File: config.mk
export PLATFORM = ihp-sg13g2
export DESIGN_NAME = seg7_mux_n
export DESIGN_NICKNAME = d
export VERILOG_FILES = /design/src/rtl/seg7_mux_n.sv
export SDC_FILE = /design/constraint.sdc
export NUM_CORES = 1
export LEC_CHECK = 0
export ABC_AREA = 1
export BUFFER_PORTS_ARGS = -buffer_cell sg13g2_buf_2
export CELL_PAD_IN_SITES_DETAIL_PLACEMENT = 1
export CELL_PAD_IN_SITES_GLOBAL_PLACEMENT = 1
export CORE_UTILIZATION = 40
export DETAILED_ROUTE_END_ITERATION = 10
export PLACE_DENSITY = 0.71
export SLEW_MARGIN = 25
export SYNTH_ARGS = -nofsm -noshare
export SYNTH_HDL_FRONTEND = slang
export SYNTH_SLANG_ARGS = --single-unit
File: constraint.sdc
create_clock -name clk -period 4.85 [get_ports clk]
set_clock_uncertainty 0.05 [all_clocks]
set_input_delay 0.97 -clock clk [delete_from_list [all_inputs] [get_ports clk]]
set_output_delay 0.97 -clock clk [all_outputs]
set_load 0.02 [all_outputs]
File: src/rtl/seg7_mux_n.sv
// Time-multiplexed NDIG-digit hex seven-segment driver with frame-aligned
// double-buffered loads, per-digit blanking, leading-zero suppression and dead-time.
module seg7_mux_n #(
    parameter int NDIG      = 4,
    parameter int DIV       = 333334,
    parameter int BLANK_CYC = 16,
    localparam int SW       = (NDIG > 1) ? $clog2(NDIG) : 1,
    localparam int CW       = (DIV > 1) ? $clog2(DIV) : 1
) (
    input  logic              clk,
    input  logic              reset,
    input  logic              load,
    input  logic [4*NDIG-1:0] digits,
    input  logic [NDIG-1:0]   blank_mask,
    input  logic              lz_suppress,
    output logic [NDIG-1:0]   an,
    output logic [6:0]        seg,
    output logic [SW-1:0]     sel,
    output logic              frame
);

    localparam logic [CW-1:0] CNT_LAST = CW'(DIV - 1);
    localparam logic [SW-1:0] SEL_LAST = SW'(NDIG - 1);

    function automatic logic [6:0] hex7(input logic [3:0] n);
        case (n)
            4'h0: hex7 = 7'h40;  4'h1: hex7 = 7'h79;
            4'h2: hex7 = 7'h24;  4'h3: hex7 = 7'h30;
            4'h4: hex7 = 7'h19;  4'h5: hex7 = 7'h12;
            4'h6: hex7 = 7'h02;  4'h7: hex7 = 7'h78;
            4'h8: hex7 = 7'h00;  4'h9: hex7 = 7'h18;
            4'hA: hex7 = 7'h08;  4'hB: hex7 = 7'h03;
            4'hC: hex7 = 7'h27;  4'hD: hex7 = 7'h21;
            4'hE: hex7 = 7'h06;  default: hex7 = 7'h0E;
        endcase
    endfunction

    logic [CW-1:0]     cnt_q, cnt_d;
    logic [SW-1:0]     sel_q, sel_d;
    logic [4*NDIG-1:0] shd_dig_q, shd_dig_d, act_dig_q, act_dig_d;
    logic [NDIG-1:0]   shd_blk_q, shd_blk_d, act_blk_q, act_blk_d;
    logic              pend_q, pend_d;
    logic [NDIG-1:0]   an_q, an_d;
    logic [6:0]        seg_q, seg_d;
    logic              frame_w;
    logic [NDIG-1:0]   lz_vec;
    logic              upper_zero;
    logic [3:0]        nib;
    logic              dark;

    assign frame_w = (cnt_q == CNT_LAST) && (sel_q == SEL_LAST);

    always_comb begin
        cnt_d = cnt_q + 1'b1;
        sel_d = sel_q;
        if (cnt_q == CNT_LAST) begin
            cnt_d = '0;
            sel_d = (sel_q == SEL_LAST) ? '0 : sel_q + 1'b1;
        end
    end

    // Active registers only change at the frame boundary so a frame never tears.
    always_comb begin
        shd_dig_d = shd_dig_q;
        shd_blk_d = shd_blk_q;
        act_dig_d = act_dig_q;
        act_blk_d = act_blk_q;
        pend_d    = pend_q;
        if (load && frame_w) begin
            shd_dig_d = digits;
            shd_blk_d = blank_mask;
            act_dig_d = digits;
            act_blk_d = blank_mask;
            pend_d    = 1'b0;
        end else begin
            if (frame_w && pend_q) begin
                act_dig_d = shd_dig_q;
                act_blk_d = shd_blk_q;
                pend_d    = 1'b0;
            end
            if (load) begin
                shd_dig_d = digits;
                shd_blk_d = blank_mask;
                pend_d    = 1'b1;
            end
        end
    end

    // A digit is a leading zero when it and every more-significant digit are zero.
    always_comb begin
        upper_zero = 1'b1;
        lz_vec     = '0;
        for (int i = NDIG - 1; i >= 0; i--) begin
            upper_zero = upper_zero && (act_dig_q[4*i +: 4] == 4'h0);
            lz_vec[i]  = lz_suppress && (i > 0) && upper_zero;
        end
    end

    always_comb begin
        nib  = act_dig_q[4*int'(sel_q) +: 4];
        dark = (int'(cnt_q) < BLANK_CYC) || act_blk_q[sel_q] || lz_vec[sel_q];
        an_d  = dark ? '1 : ~(NDIG'(1) << sel_q);
        seg_d = dark ? 7'h7F : hex7(nib);
    end

    always_ff @(posedge clk or posedge reset) begin
        if (reset) begin
            cnt_q     <= '0;
            sel_q     <= '0;
            shd_dig_q <= '0;
            shd_blk_q <= '0;
            act_dig_q <= '0;
            act_blk_q <= '0;
            pend_q    <= 1'b0;
            an_q      <= '1;
            seg_q     <= 7'h7F;
        end else begin
            cnt_q     <= cnt_d;
            sel_q     <= sel_d;
            shd_dig_q <= shd_dig_d;
            shd_blk_q <= shd_blk_d;
            act_dig_q <= act_dig_d;
            act_blk_q <= act_blk_d;
            pend_q    <= pend_d;
            an_q      <= an_d;
            seg_q     <= seg_d;
        end
    end

    assign an    = an_q;
    assign seg   = seg_q;
    assign sel   = sel_q;
    assign frame = frame_w;

endmodule
Yosys cells after proc, flatten, opt, wreduce, memory -nomap -nowiden
Memories as Yosys holds them, arrays and structs flattened.
Cells that the tools add are included.
{"block": "classes", "addsub": 2, "n_bitwise": 1, "muxes": 19, "reduce_logical": 16, "shift": 2, "magnitude_cmp": 2, "eq_ne": 2}
{"op": "16-bit two-way mux", "n": 4}
{"op": "4-bit two-way mux", "n": 5}
{"op": "19-bit by 1-bit adder with 19-bit output (second input constant)", "n": 1}
{"op": "19-bit == test (second input constant)", "n": 1}
{"op": "19-bit by 5-bit less-than comparator with 1-bit output (second input constant)", "n": 1}
{"op": "19-bit two-way mux", "n": 1}
{"op": "16-bit by 5-bit variable part select with 4-bit output", "n": 1}
{"op": "4-bit zero test", "n": 3}
{"op": "1-bit logical AND", "n": 8}
{"op": "7-bit two-way mux", "n": 1}
{"op": "1-bit two-way mux", "n": 5}
{"op": "1-bit binary-select mux with 2-bit select", "n": 2}
{"op": "4-bit NOT", "n": 1}
{"op": "2-bit nonzero test", "n": 2}
{"op": "1-bit by 2-bit left shift with 4-bit output (first input constant)", "n": 1}
{"op": "2-bit by 3-bit less-than comparator with 1-bit output (second input constant)", "n": 1}
{"op": "3-bit nonzero test", "n": 1}
{"op": "2-bit by 1-bit adder with 2-bit output (second input constant)", "n": 1}
{"op": "2-bit == test (second input constant)", "n": 1}
{"op": "1-bit logical OR", "n": 2}
{"op": "2-bit two-way mux", "n": 1}
{"block": "word_totals", "word_cells": 54, "romBits": 112, "mem_count": 1, "register_bits": 73, "out_inout_bits": 14, "input_bits": 24}
{"memory": "(name not given)", "depth": 16, "width": 7, "rd": 1, "rd_ports_with_merged_regs": 0, "wr": 0, "line_no": "26", "rtl": "case (n)"}

Depth between registers and ports, before layout
Gate-level depths: netlist (run 1).
{"block": "logic_depth", "word_depth": 8, "depth_mapped": 12, "ltp_nobuf": 12}

Least setup slack after synthesis (run 1)
Ideal clock, no wire load.
{"block": "synth_timing", "path_kind": "input-to-reg", "from": "in load", "to": "reg act_dig_q[1]", "stages": 9, "arrival_time_ps": 1890, "setup_time_ps": 126, "required_ps": 4674, "path_buffers": 3, "path_slack_ps": 2784, "path_cell_list": "buf_1 -> nand4_1 -> nor4_1 -> and4_1 -> buf_1 -> buf_1 -> nor2_1 -> a21oi_1 -> a21oi_1"}
{"block": "synth_via", "elab_chain_cells": 2, "elab_cells_between_ends": 3, "cone_classes": "mux: 1; reduce/logical: 2"}
{"item": "start, declared", "line_no": "12", "rtl": "input logic load,"}
{"item": "1-bit logical AND (*)", "line_no": "69", "rtl": "if (load && frame_w) begin"}
{"item": "16-bit two-way mux / 2-bit nonzero test (equally long branches)"}
{"item": "end signal, assigned", "line_no": "122", "rtl": "act_dig_q <= act_dig_d;"}
{"item": "end, declared", "line_no": "40", "rtl": "logic [4*NDIG-1:0] shd_dig_q, shd_dig_d, act_dig_q, act_dig_d;"}
Every way passes the cells marked *; elsewhere a longest branch is shown, timed or not.
A chain may end at the register's enable or synchronous reset.

Worst setup path after layout (run 1)
{"block": "layout_timing", "from": "reg cnt_q[5]", "to": "out frame"}
{"block": "layout_via", "elab_chain_cells": 2}
{"item": "start, declared", "line_no": "38", "rtl": "logic [CW-1:0] cnt_q, cnt_d;"}
{"item": "start signal, assigned", "line_no": "118", "rtl": "cnt_q <= cnt_d;"}
{"item": "19-bit == test", "line_no": "51", "rtl": "assign frame_w = (cnt_q == CNT_LAST) && (sel_q == SEL_LAST);"}
{"item": "1-bit logical AND", "line_no": "51"}
{"item": "end, declared", "line_no": "19", "rtl": "output logic frame"}
No other way between the ends.

==> out/metrics.cfg, run 1 <==
[critical_path]
cp_num_buf_inv = 3
required_ps = 3830
path_depth = 9
cp_slowest_cell = dfrbpq_1
endpoint_kind = primary output
worstPathCellList = nor2_1 -> nand3_1 -> inv_1 -> nand4_1 -> nand3b_1 -> nor2_1 -> nand2_1 -> inv_1 -> buf_2
crit_path_start_kind = register
reg2reg_depth = 14
worstPathArrival_ps = 1420
crit_fanout = 4
crit_family = simple AND/OR/NAND/NOR gates
path_class = reg -> out
cp_slowest_stage_delay_ps = 210

[cells_and_area]
final_util_pct = 47.7
syn2layout_area_growth_pct = 13.9
nFillCells = 1080
layout.nets = 512
antennaDiodeCount = 0
drive_gt1_share_pct = 11.8
final_cell_count_no_fill = 493

[synthesis]
synth_warnings = 1
ys_ff_latch = 73
ys_types = 22
synth_area_per_cell_um2 = 15.3
synth_most_common_cell = dfrbpq_1
yosysTopAreaCell = dfrbpq_1
ys_top_cells_by_area = dfrbpq_1 (56%), nor2_1 (7.0%), a21oi_1 (6.9%)
synth_fp_nets = 440
seq_area_frac_synth_pct = 56.3
synth_cells = 416
synthesis.area_um2 = 6350
synthFlopType = dfrbpq_1
synth_common_cells = dfrbpq_1 (73), inv_1 (67), nor2_1 (61)
yosys.area.top_type_share_pct = 56.3

[placement]
place.gp.congestion = 0.489
dp_hpwl_um = 8940
io_buffers = 37
place_inst = 469
pre_cts_ws_ps = 2560

[sta]
maxSlewHeadroom_pct = 85.9
drv_fanout = 1
setup_violations = 0
finalCritPeriodShare_pct = 50.3
clock.fmax_mhz = 410
setup_tns_ps = 0
finalCriticalPeriod_ps = 2440
worstMarginPinSlew_ps = 353
grt_setup_unrepaired = false
finalHoldViolations = 0
fin_ws_ps = 2410
slew_viol_final = 0

[cts]
clkSinkCount = 73
root_buffer = buf_4
htreeDepth = 4
path_clk_slew_ps = 30
cts_resized = 0
clock_latency_ps = 330
cts_buffers = 17
holdBufCountCts = 0
cts_tree = built
cts_setup_buffers = 0
clockBufferDepth = 2

[global_routing]
gr-total-overflow = 0
antenna_found_initial = 0
track_usage_pct = 6.27
grt_pass1_vias = 3131
grt_max_degree = 17
grt_pass1_wl_um = 18700

[floorplanning]
fp.dieW_um = 161
core_region_area_um2 = 15200
die_h_um = 161
start_util_pct = 41.9
rows = 32
tapCellCount = 0
top_level_ports = 38
dieArea_um2 = 25900

[route]
ant_nets = 0
drt-total-wl_um = 11300
vias = 2871
via_per_inst = 5.82
wl_per_cell_um = 23.0
drc = 0
drt_pass1_iterations = 4
dr.first_iter.drc_count = 108

[power_and_ir_drop]
powerDensity_nw_per_um2 = 174
vdd_drop_max_mv = 7.28
power.total_mw = 1.26
leakage_nw = 482

[status]
violations = fanout limit
status = finished with violations

[run]
max_cap_violations = 0

[hold_path]
worst_hold_path.num_cells = 1
hp-class = reg -> reg

## final timing paths
check | startpoint | to | slack, ps
max | cnt_q[5] | frame | 2410
min | cnt_q[14] | cnt_q[14] | 230
max reg2reg | cnt_q[5] | act_dig_q[6] | 2770
min reg2reg | cnt_q[14] | cnt_q[14] | 230
max in group asynchronous | reset | sel[1] | 2930
min in group asynchronous | reset | shd_dig_q[15] | 960
## through the flow
| stage | hold slack, ps | cell area [um^2] |
|---|---|---|
| after floorplan | 210 | 6350 |
| after global placement | 221 | 6800 |
| after detailed placement | 224 | 6800 |
| after CTS | 234 | 7230 |
| after global routing | 250 | 7230 |
| final | 232 | 7230 |
## routing by layer
metal	track usage, %	up-vias	wire [um]	part of all wire, %
Metal2	14.9	1293	5940	52
Metal3	10.6	26	5330	47
Metal1	-	1552	-	-
Metal5	0	-	0	0
Metal4	0	0	78	0.69
## cell type report
cell class	instances	area, um^2	area share (%)
Inverter	67	365	5.05
Clock inverter	7	38.1	0.527
Multi-Input combinational cell	264	2320	32.1
Clock buffer	17	392	5.42
Timing Repair Buffer	65	539	7.45
Sequential cell	73	3580	49.5
## where the power goes
part | total [mW] | switching [mW] | internal, mW
clock network | 0.413 | 0.160 | 0.253
logic | 0.0415 | 0.0266 | 0.0149
registers | 0.801 | 0.00205 | 0.799
## sequential cells by signal, indices dropped and copies added, names as in the netlist
| signal | flops |
|---|---|
| cnt_q | 19 |
| act_dig_q | 16 |
| shd_dig_q | 16 |
| seg | 7 |
| act_blk_q | 4 |
| an | 4 |
| shd_blk_q | 4 |
| sel | 2 |
| pend_q | 1 |
## worst reg2reg max path, stage by stage, from the launching register on
cell	delay, ps
dfrbpq_1	210
nor2_1	70
nand3_1	120
inv_1	80
nand4_1	90
nand3b_1	140
nor2_1	80
nand2_1	150
a21oi_1	180
buf_1	190
buf_1	150
buf_1	150
buf_1	170
nor2_1	60
a21oi_1	70
## kinds of logic (layout without fill, tap and decap cells)
kind of cell / after synthesis / count (layout) / share of synthesized area [%]
AO/OA/AOI/OAI: 87 / 87 / 12.6
XOR/XNOR: 10 / 10 / 2.29
buffers and inverters: 79 / 156 / 7.12
flip-flops: 73 / 73 / 56.3
AND/OR/NAND/NOR: 167 / 167 / 21.7
## layout by cell type, fill, tap and decap left out
cell type  instances
a21oi_1           48
a22oi_1            5
and2_1             4
and3_1             2
and4_1             1
buf_1             28
buf_2             37
buf_4              1
buf_8             16
dfrbpq_1          73
inv_1             74
nand2_1           54
nand2b_1           2
nand3_1            5
nand3b_1           1
nand4_1            8
nor2_1            61
nor2b_1            5
nor2b_2            1
nor3_1            13
nor3_2             3
nor4_1             7
o21ai_1           34
xnor2_1            8
xor2_1             2
Power figures use the tool's default switching activity.
==> inputs of run 2 (changes only) <==
--- a/config.mk
+++ b/config.mk
@@ -11,7 +11,7 @@
 export CELL_PAD_IN_SITES_GLOBAL_PLACEMENT = 1
 export CORE_UTILIZATION = 40
 export DETAILED_ROUTE_END_ITERATION = 10
-export PLACE_DENSITY = 0.71
+export PLACE_DENSITY = 0.74
 export SLEW_MARGIN = 25
 export SYNTH_ARGS = -nofsm -noshare
 export SYNTH_HDL_FRONTEND = slang
==> constraint.sdc (replaced) <==
create_clock -name clk -period 2.19 [get_ports clk]
set_clock_uncertainty 0.05 [all_clocks]
set_input_delay 0.438 -clock clk [delete_from_list [all_inputs] [get_ports clk]]
set_output_delay 0.438 -clock clk [all_outputs]
set_load 0.02 [all_outputs]
==> out/metrics.cfg, run 2 (same netlist as run 1, synthesis figures left out) <==
[status]
status = finished with violations
violations = fanout limit

[global_routing]
gr-total-overflow = 0  ; unchanged
grt_pass1_vias = 3144  ; +0.42%
track_usage_pct = 6.69  ; +0.42 points
grt_max_degree = 17  ; unchanged
antenna_found_initial = 0  ; unchanged
grt_pass1_wl_um = 19800  ; +5.7%

[power_and_ir_drop]
powerDensity_nw_per_um2 = 386  ; +120%
leakage_nw = 475  ; -1.6%
power.total_mw = 2.81  ; +120%
vdd_drop_max_mv = 4.58  ; -37%

[cells_and_area]
layout_commonest_cell = inv_1
final_cell_mix = inv_1 (74), dfrbpq_1 (73), nor2_1 (61)
drive_gt1_share_pct = 11.9  ; +0.11 points
design_area_um2 = 7260  ; +0.50%
top_register = cnt_q
largest_reg_flops = 19  ; unchanged
nFillCells = 1095  ; +1.4%
largest_registers = cnt_q (19), act_dig_q (16), shd_dig_q (16)
syn2layout_area_growth_pct = 14.5
final_util_pct = 47.9  ; +0.24 points
antennaDiodeCount = 0  ; unchanged
final_cell_count_no_fill = 497  ; +0.81%
layout.nets = 516  ; +0.78%

[critical_path]
reg2reg_depth = 9  ; -5
path_class = reg -> reg
crit_start = cnt_q[1]
cpMostUsedCell = nor3_2
worstPathArrival_ps = 2160  ; +740 ps
worstPathCellList = nand3_1 -> nor3_2 -> nand4_1 -> nor3_2 -> nand4_1 -> nor3_2 -> nand3_1 -> nand2b_1 -> nor2b_2
worstReg2RegEnd = cnt_q[18]
cp_slowest_stage_delay_ps = 280  ; +70 ps
crit_path_start_kind = register
r2r_slack_ps = 210  ; -2560 ps
cp_slowest_cell = nand4_1
required_ps = 2370  ; -1460 ps
worstSetupEndpoint = cnt_q[18]
rr_startpoint = cnt_q[1]
endpoint_kind = register
crit_fanout = 5  ; +1

[floorplanning]
dieArea_um2 = 25900  ; unchanged
core_region_area_um2 = 15200  ; unchanged
die_h_um = 161  ; unchanged
tapCellCount = 0  ; unchanged
rows = 32  ; unchanged
top_level_ports = 38  ; unchanged
start_util_pct = 41.9  ; unchanged
fp.dieW_um = 161  ; unchanged

[cts]
cts_tree = built
clkSinkCount = 73  ; unchanged
cts_setup_buffers = 0  ; unchanged
root_buffer = buf_4
clockBufferDepth = 2  ; unchanged
cts_buffers = 17  ; unchanged
holdBufCountCts = 0  ; unchanged
path_clk_slew_ps = 40  ; about the same
cts_resized = 0  ; unchanged
htreeDepth = 4  ; unchanged
clock_latency_ps = 340  ; about the same

[route]
ant_nets = 0  ; unchanged
vias = 2939  ; +2.4%
drt-total-wl_um = 11800  ; +3.7%
drc = 0  ; unchanged
via_per_inst = 5.91  ; +1.5%
wl_per_cell_um = 23.7  ; +2.9%
dr.first_iter.drc_count = 170  ; +57%
drt_pass1_iterations = 4  ; unchanged

[sta]
maxSlewHeadroom_pct = 87.0  ; +1.1 points
drv_fanout = 1  ; unchanged
finalHoldViolations = 0  ; unchanged
finalCriticalPeriod_ps = 1980
grt_setup_unrepaired = false
setup_tns_ps = 0  ; unchanged
worstMarginPinSlew_ps = 327  ; -26.4 ps
setup_violations = 0  ; unchanged
clock.fmax_mhz = 506
slew_viol_final = 0  ; unchanged
finalCritPeriodShare_pct = 90.3

[placement]
place_area_um2 = 6830  ; +0.43%
io_buffers = 37  ; unchanged
dp_hpwl_um = 9240  ; +3.3%
place.gp.congestion = 0.476  ; -2.5%
place_inst = 472  ; +0.64%

[run]
max_cap_violations = 0  ; unchanged

[hold_path]
hp-class = in -> reg

==> run 2: how the worst min path moves through the flow <==
stage | from | end | slack, ps | depth (start not counted)
after global routing | blank_mask[0] | shd_blk_q[0] | 180 | 3
final | digits[9] | shd_dig_q[9] | 220 | 3
after detailed placement | cnt_q[14] | cnt_q[14] | 230 | 1
after floorplan | cnt_q[14] | cnt_q[14] | 210 | 1
after global placement | cnt_q[14] | cnt_q[14] | 230 | 1
after CTS | blank_mask[1] | shd_blk_q[1] | 200 | 3
==> run 2: report_power, final <==
part | switching [mW] | internal, mW | total [mW]
registers | 0.00500 | 1.77 | 1.77
clock network | 0.375 | 0.561 | 0.937
logic | 0.0616 | 0.0338 | 0.0955
==> run 2: metrics by stage <==
step	hold slack, ps	setup slack, ps
detailed placement	228	263
finish	216	212
global placement	226	387
global route	183	0.301
floorplan	210	223
CTS	201	184
==> run 2: final cells by class <==
class | count | area [um^2] | area share (%)
sequential | 73 | 3580 | 49.2
multi-input combinational | 264 | 2320 | 31.9
timing repair buffer | 69 | 575 | 7.92
clock buffer | 17 | 392 | 5.39
inverter | 67 | 365 | 5.02
clock inverter | 7 | 38.1 | 0.524
==> run 2: layer usage <==
layer | track usage [%] | vias up | routed length (um)
Metal5 | 0 | - | 0
Metal3 | 10.3 | 43 | 5200
Metal2 | 17.2 | 1330 | 6330
Metal1 | - | 1566 | -
Metal4 | 0.105 | 0 | 239
==> run 2: worst max-delay path, delay by kind of cell (launching register included) <==
kind	cells	cell delay, ps
DFF	1	230
and+or+nand+nor	9	1590
==> inputs of run 3 (changes only) <==
--- a/config.mk
+++ b/config.mk
@@ -9,6 +9,7 @@
 export BUFFER_PORTS_ARGS = -buffer_cell sg13g2_buf_2
 export CELL_PAD_IN_SITES_DETAIL_PLACEMENT = 1
 export CELL_PAD_IN_SITES_GLOBAL_PLACEMENT = 1
+export CORE_MARGIN = 35
 export CORE_UTILIZATION = 40
 export DETAILED_ROUTE_END_ITERATION = 10
 export PLACE_DENSITY = 0.74
==> out/metrics.cfg, run 3 (same netlist as run 1, synthesis figures left out) <==
[status]
status = finished with violations
violations = fanout limit

[hold_path]
hp-class = in -> reg
worst_hold_path.num_cells = 3  ; unchanged

[route]
drc = 0  ; unchanged
dr.first_iter.drc_count = 115  ; -32%
ant_nets = 0  ; unchanged
vias = 2881  ; -2.0%
route.metal3.wl_um = 5190  ; -0.12%
wl_per_cell_um = 24.7  ; +4.3%
via_per_inst = 5.83  ; -1.4%
drt-total-wl_um = 12200  ; +3.7%
metal4_length_um = 142  ; -41%
drt_pass1_iterations = 4  ; unchanged
metal2_length_um = 6870  ; +8.5%

[critical_path]
cp_num_buf_inv = 3  ; +3
worstPathArrival_ps = 1480  ; -680 ps
reg2reg_depth = 9  ; unchanged
cp_slowest_cell = dfrbpq_1
r2r_slack_ps = 280  ; +70 ps
cp_slowest_stage_delay_ps = 210  ; -70 ps
worstSetupEndpoint = frame
worstReg2RegEnd = cnt_q[18]
crit_path_start_kind = register
crit_fanout = 4  ; -1
path_class = reg -> out
crit_family = simple AND/OR/NAND/NOR gates
rr_startpoint = cnt_q[0]
path_depth = 9  ; unchanged
crit_start = cnt_q[5]
required_ps = 1700  ; -670 ps
endpoint_kind = primary output
worstPathCellList = nor2_1 -> nand3_1 -> inv_1 -> nand4_1 -> nand3b_1 -> nor2_1 -> nand2_1 -> inv_1 -> buf_2

[cts]
root_buffer = buf_4
clkSinkCount = 73  ; unchanged
clock_latency_ps = 330  ; about the same
holdBufCountCts = 0  ; unchanged
cts_buffers = 17  ; unchanged
path_clk_slew_ps = 30  ; about the same
cts_setup_buffers = 0  ; unchanged
htreeDepth = 4  ; unchanged
cts_tree = built
cts_resized = 0  ; unchanged
clockBufferDepth = 2  ; unchanged

[cells_and_area]
nFillCells = 1086  ; -0.82%
top_register = cnt_q
final_util_pct = 47.6  ; -0.33 points
largest_reg_flops = 19  ; unchanged
final_cell_count_no_fill = 494  ; -0.60%
syn2layout_area_growth_pct = 14.1
layout_commonest_cell = inv_1
final_cell_mix = inv_1 (74), dfrbpq_1 (73), nor2_1 (61)
largest_registers = cnt_q (19), act_dig_q (16), shd_dig_q (16)
antennaDiodeCount = 0  ; unchanged
layout.nets = 513  ; -0.58%
drive_gt1_share_pct = 11.9  ; +0.072 points

[power_and_ir_drop]
powerDensity_nw_per_um2 = 385  ; -0.31%
vdd_drop_max_mv = 27.1  ; +490%
leakage_nw = 482  ; +1.5%

[placement]
dp_hpwl_um = 9680  ; +4.8%
pre_cts_ws_ps = 298  ; +34.7 ps
place_inst = 470  ; -0.42%
place.gp.congestion = 0.495  ; +3.9%
io_buffers = 37  ; unchanged

[sta]
maxSlewHeadroom_pct = 87.3  ; +0.33 points
clock.fmax_mhz = 509  ; +0.62%
drv_fanout = 1  ; unchanged
worstMarginPinSlew_ps = 319  ; -8.31 ps
slew_viol_final = 0  ; unchanged
fin_ws_ps = 224  ; +12.2 ps
setup_tns_ps = 0  ; unchanged
setup_violations = 0  ; unchanged
grt_setup_unrepaired = false
finalCritPeriodShare_pct = 89.8  ; -0.56 points
finalCriticalPeriod_ps = 1970  ; -12.2 ps
finalHoldViolations = 0  ; unchanged

[global_routing]
gr-total-overflow = 0  ; unchanged
grt_pass1_wl_um = 19700  ; -0.48%
track_usage_pct = 4.38  ; -2.3 points
grt_pass1_vias = 3113  ; -0.99%
grt_max_degree = 17  ; unchanged
antenna_found_initial = 0  ; unchanged

[floorplanning]
rows = 32  ; unchanged
top_level_ports = 38  ; unchanged
dieArea_um2 = 38400  ; +48%
fp.dieW_um = 196  ; +22%
start_util_pct = 41.7  ; -0.16 points
tapCellCount = 0  ; unchanged
die_h_um = 196  ; +22%
core_region_area_um2 = 15200  ; +0.38%

[run]
max_cap_violations = 0  ; unchanged

run 3: cell count changes in the layout (fill, tap and decap cells not counted), sizes merged:
cell / delta
buf: -3
run 3: report_power, final:
part / total [mW] / internal (mW) / switching (mW)
clock network: 0.921 / 0.560 / 0.361
registers: 1.77 / 1.77 / 0.00461
logic: 0.0938 / 0.0333 / 0.0604
run 3: worst min path at each step:
stage / from / end / slack, ps
2_1_floorplan: cnt_q[14] / cnt_q[14] / 210
3_3_place_gp: cnt_q[8] / cnt_q[8] / 220
3_5_place_dp: cnt_q[8] / cnt_q[8] / 220
4_1_cts: digits[15] / shd_dig_q[15] / 210
5_1_grt: blank_mask[2] / shd_blk_q[2] / 210
6_report: digits[15] / shd_dig_q[15] / 230
run 3: per-stage QoR:
step	hold WS [ps]	area, um^2	total power, mW
3_5_place_dp	224	6810	1.89
6_report	227	7240	2.79
2_1_floorplan	210	6350	1.85
4_1_cts	211	7240	2.81
3_3_place_gp	224	6810	1.88
5_1_grt	206	7240	2.88
run 3: cell type report:
cell class | count | area [um^2] | share of cell area [%]
flip-flops and latches | 73 | 3580 | 49.4
multi-input cells | 264 | 2320 | 32.0
repair buffers | 66 | 553 | 7.64
clock buffers | 17 | 392 | 5.41
inverters | 67 | 365 | 5.04
clock inverters | 7 | 38.1 | 0.526
run 3: layer usage:
metal,GRT usage (%),part of all wire (%),up-vias
Metal1,-,-,1554
Metal2,10.8,56,1292
Metal3,7.09,43,35
Metal4,0,1.2,0
Metal5,0,0,-
run 3: worst register-to-register path, delay by kind of cell, from the launching register on:
family           cells  stage delay (ps)
and+or+nand+nor      9             1510
DFF                  1              240
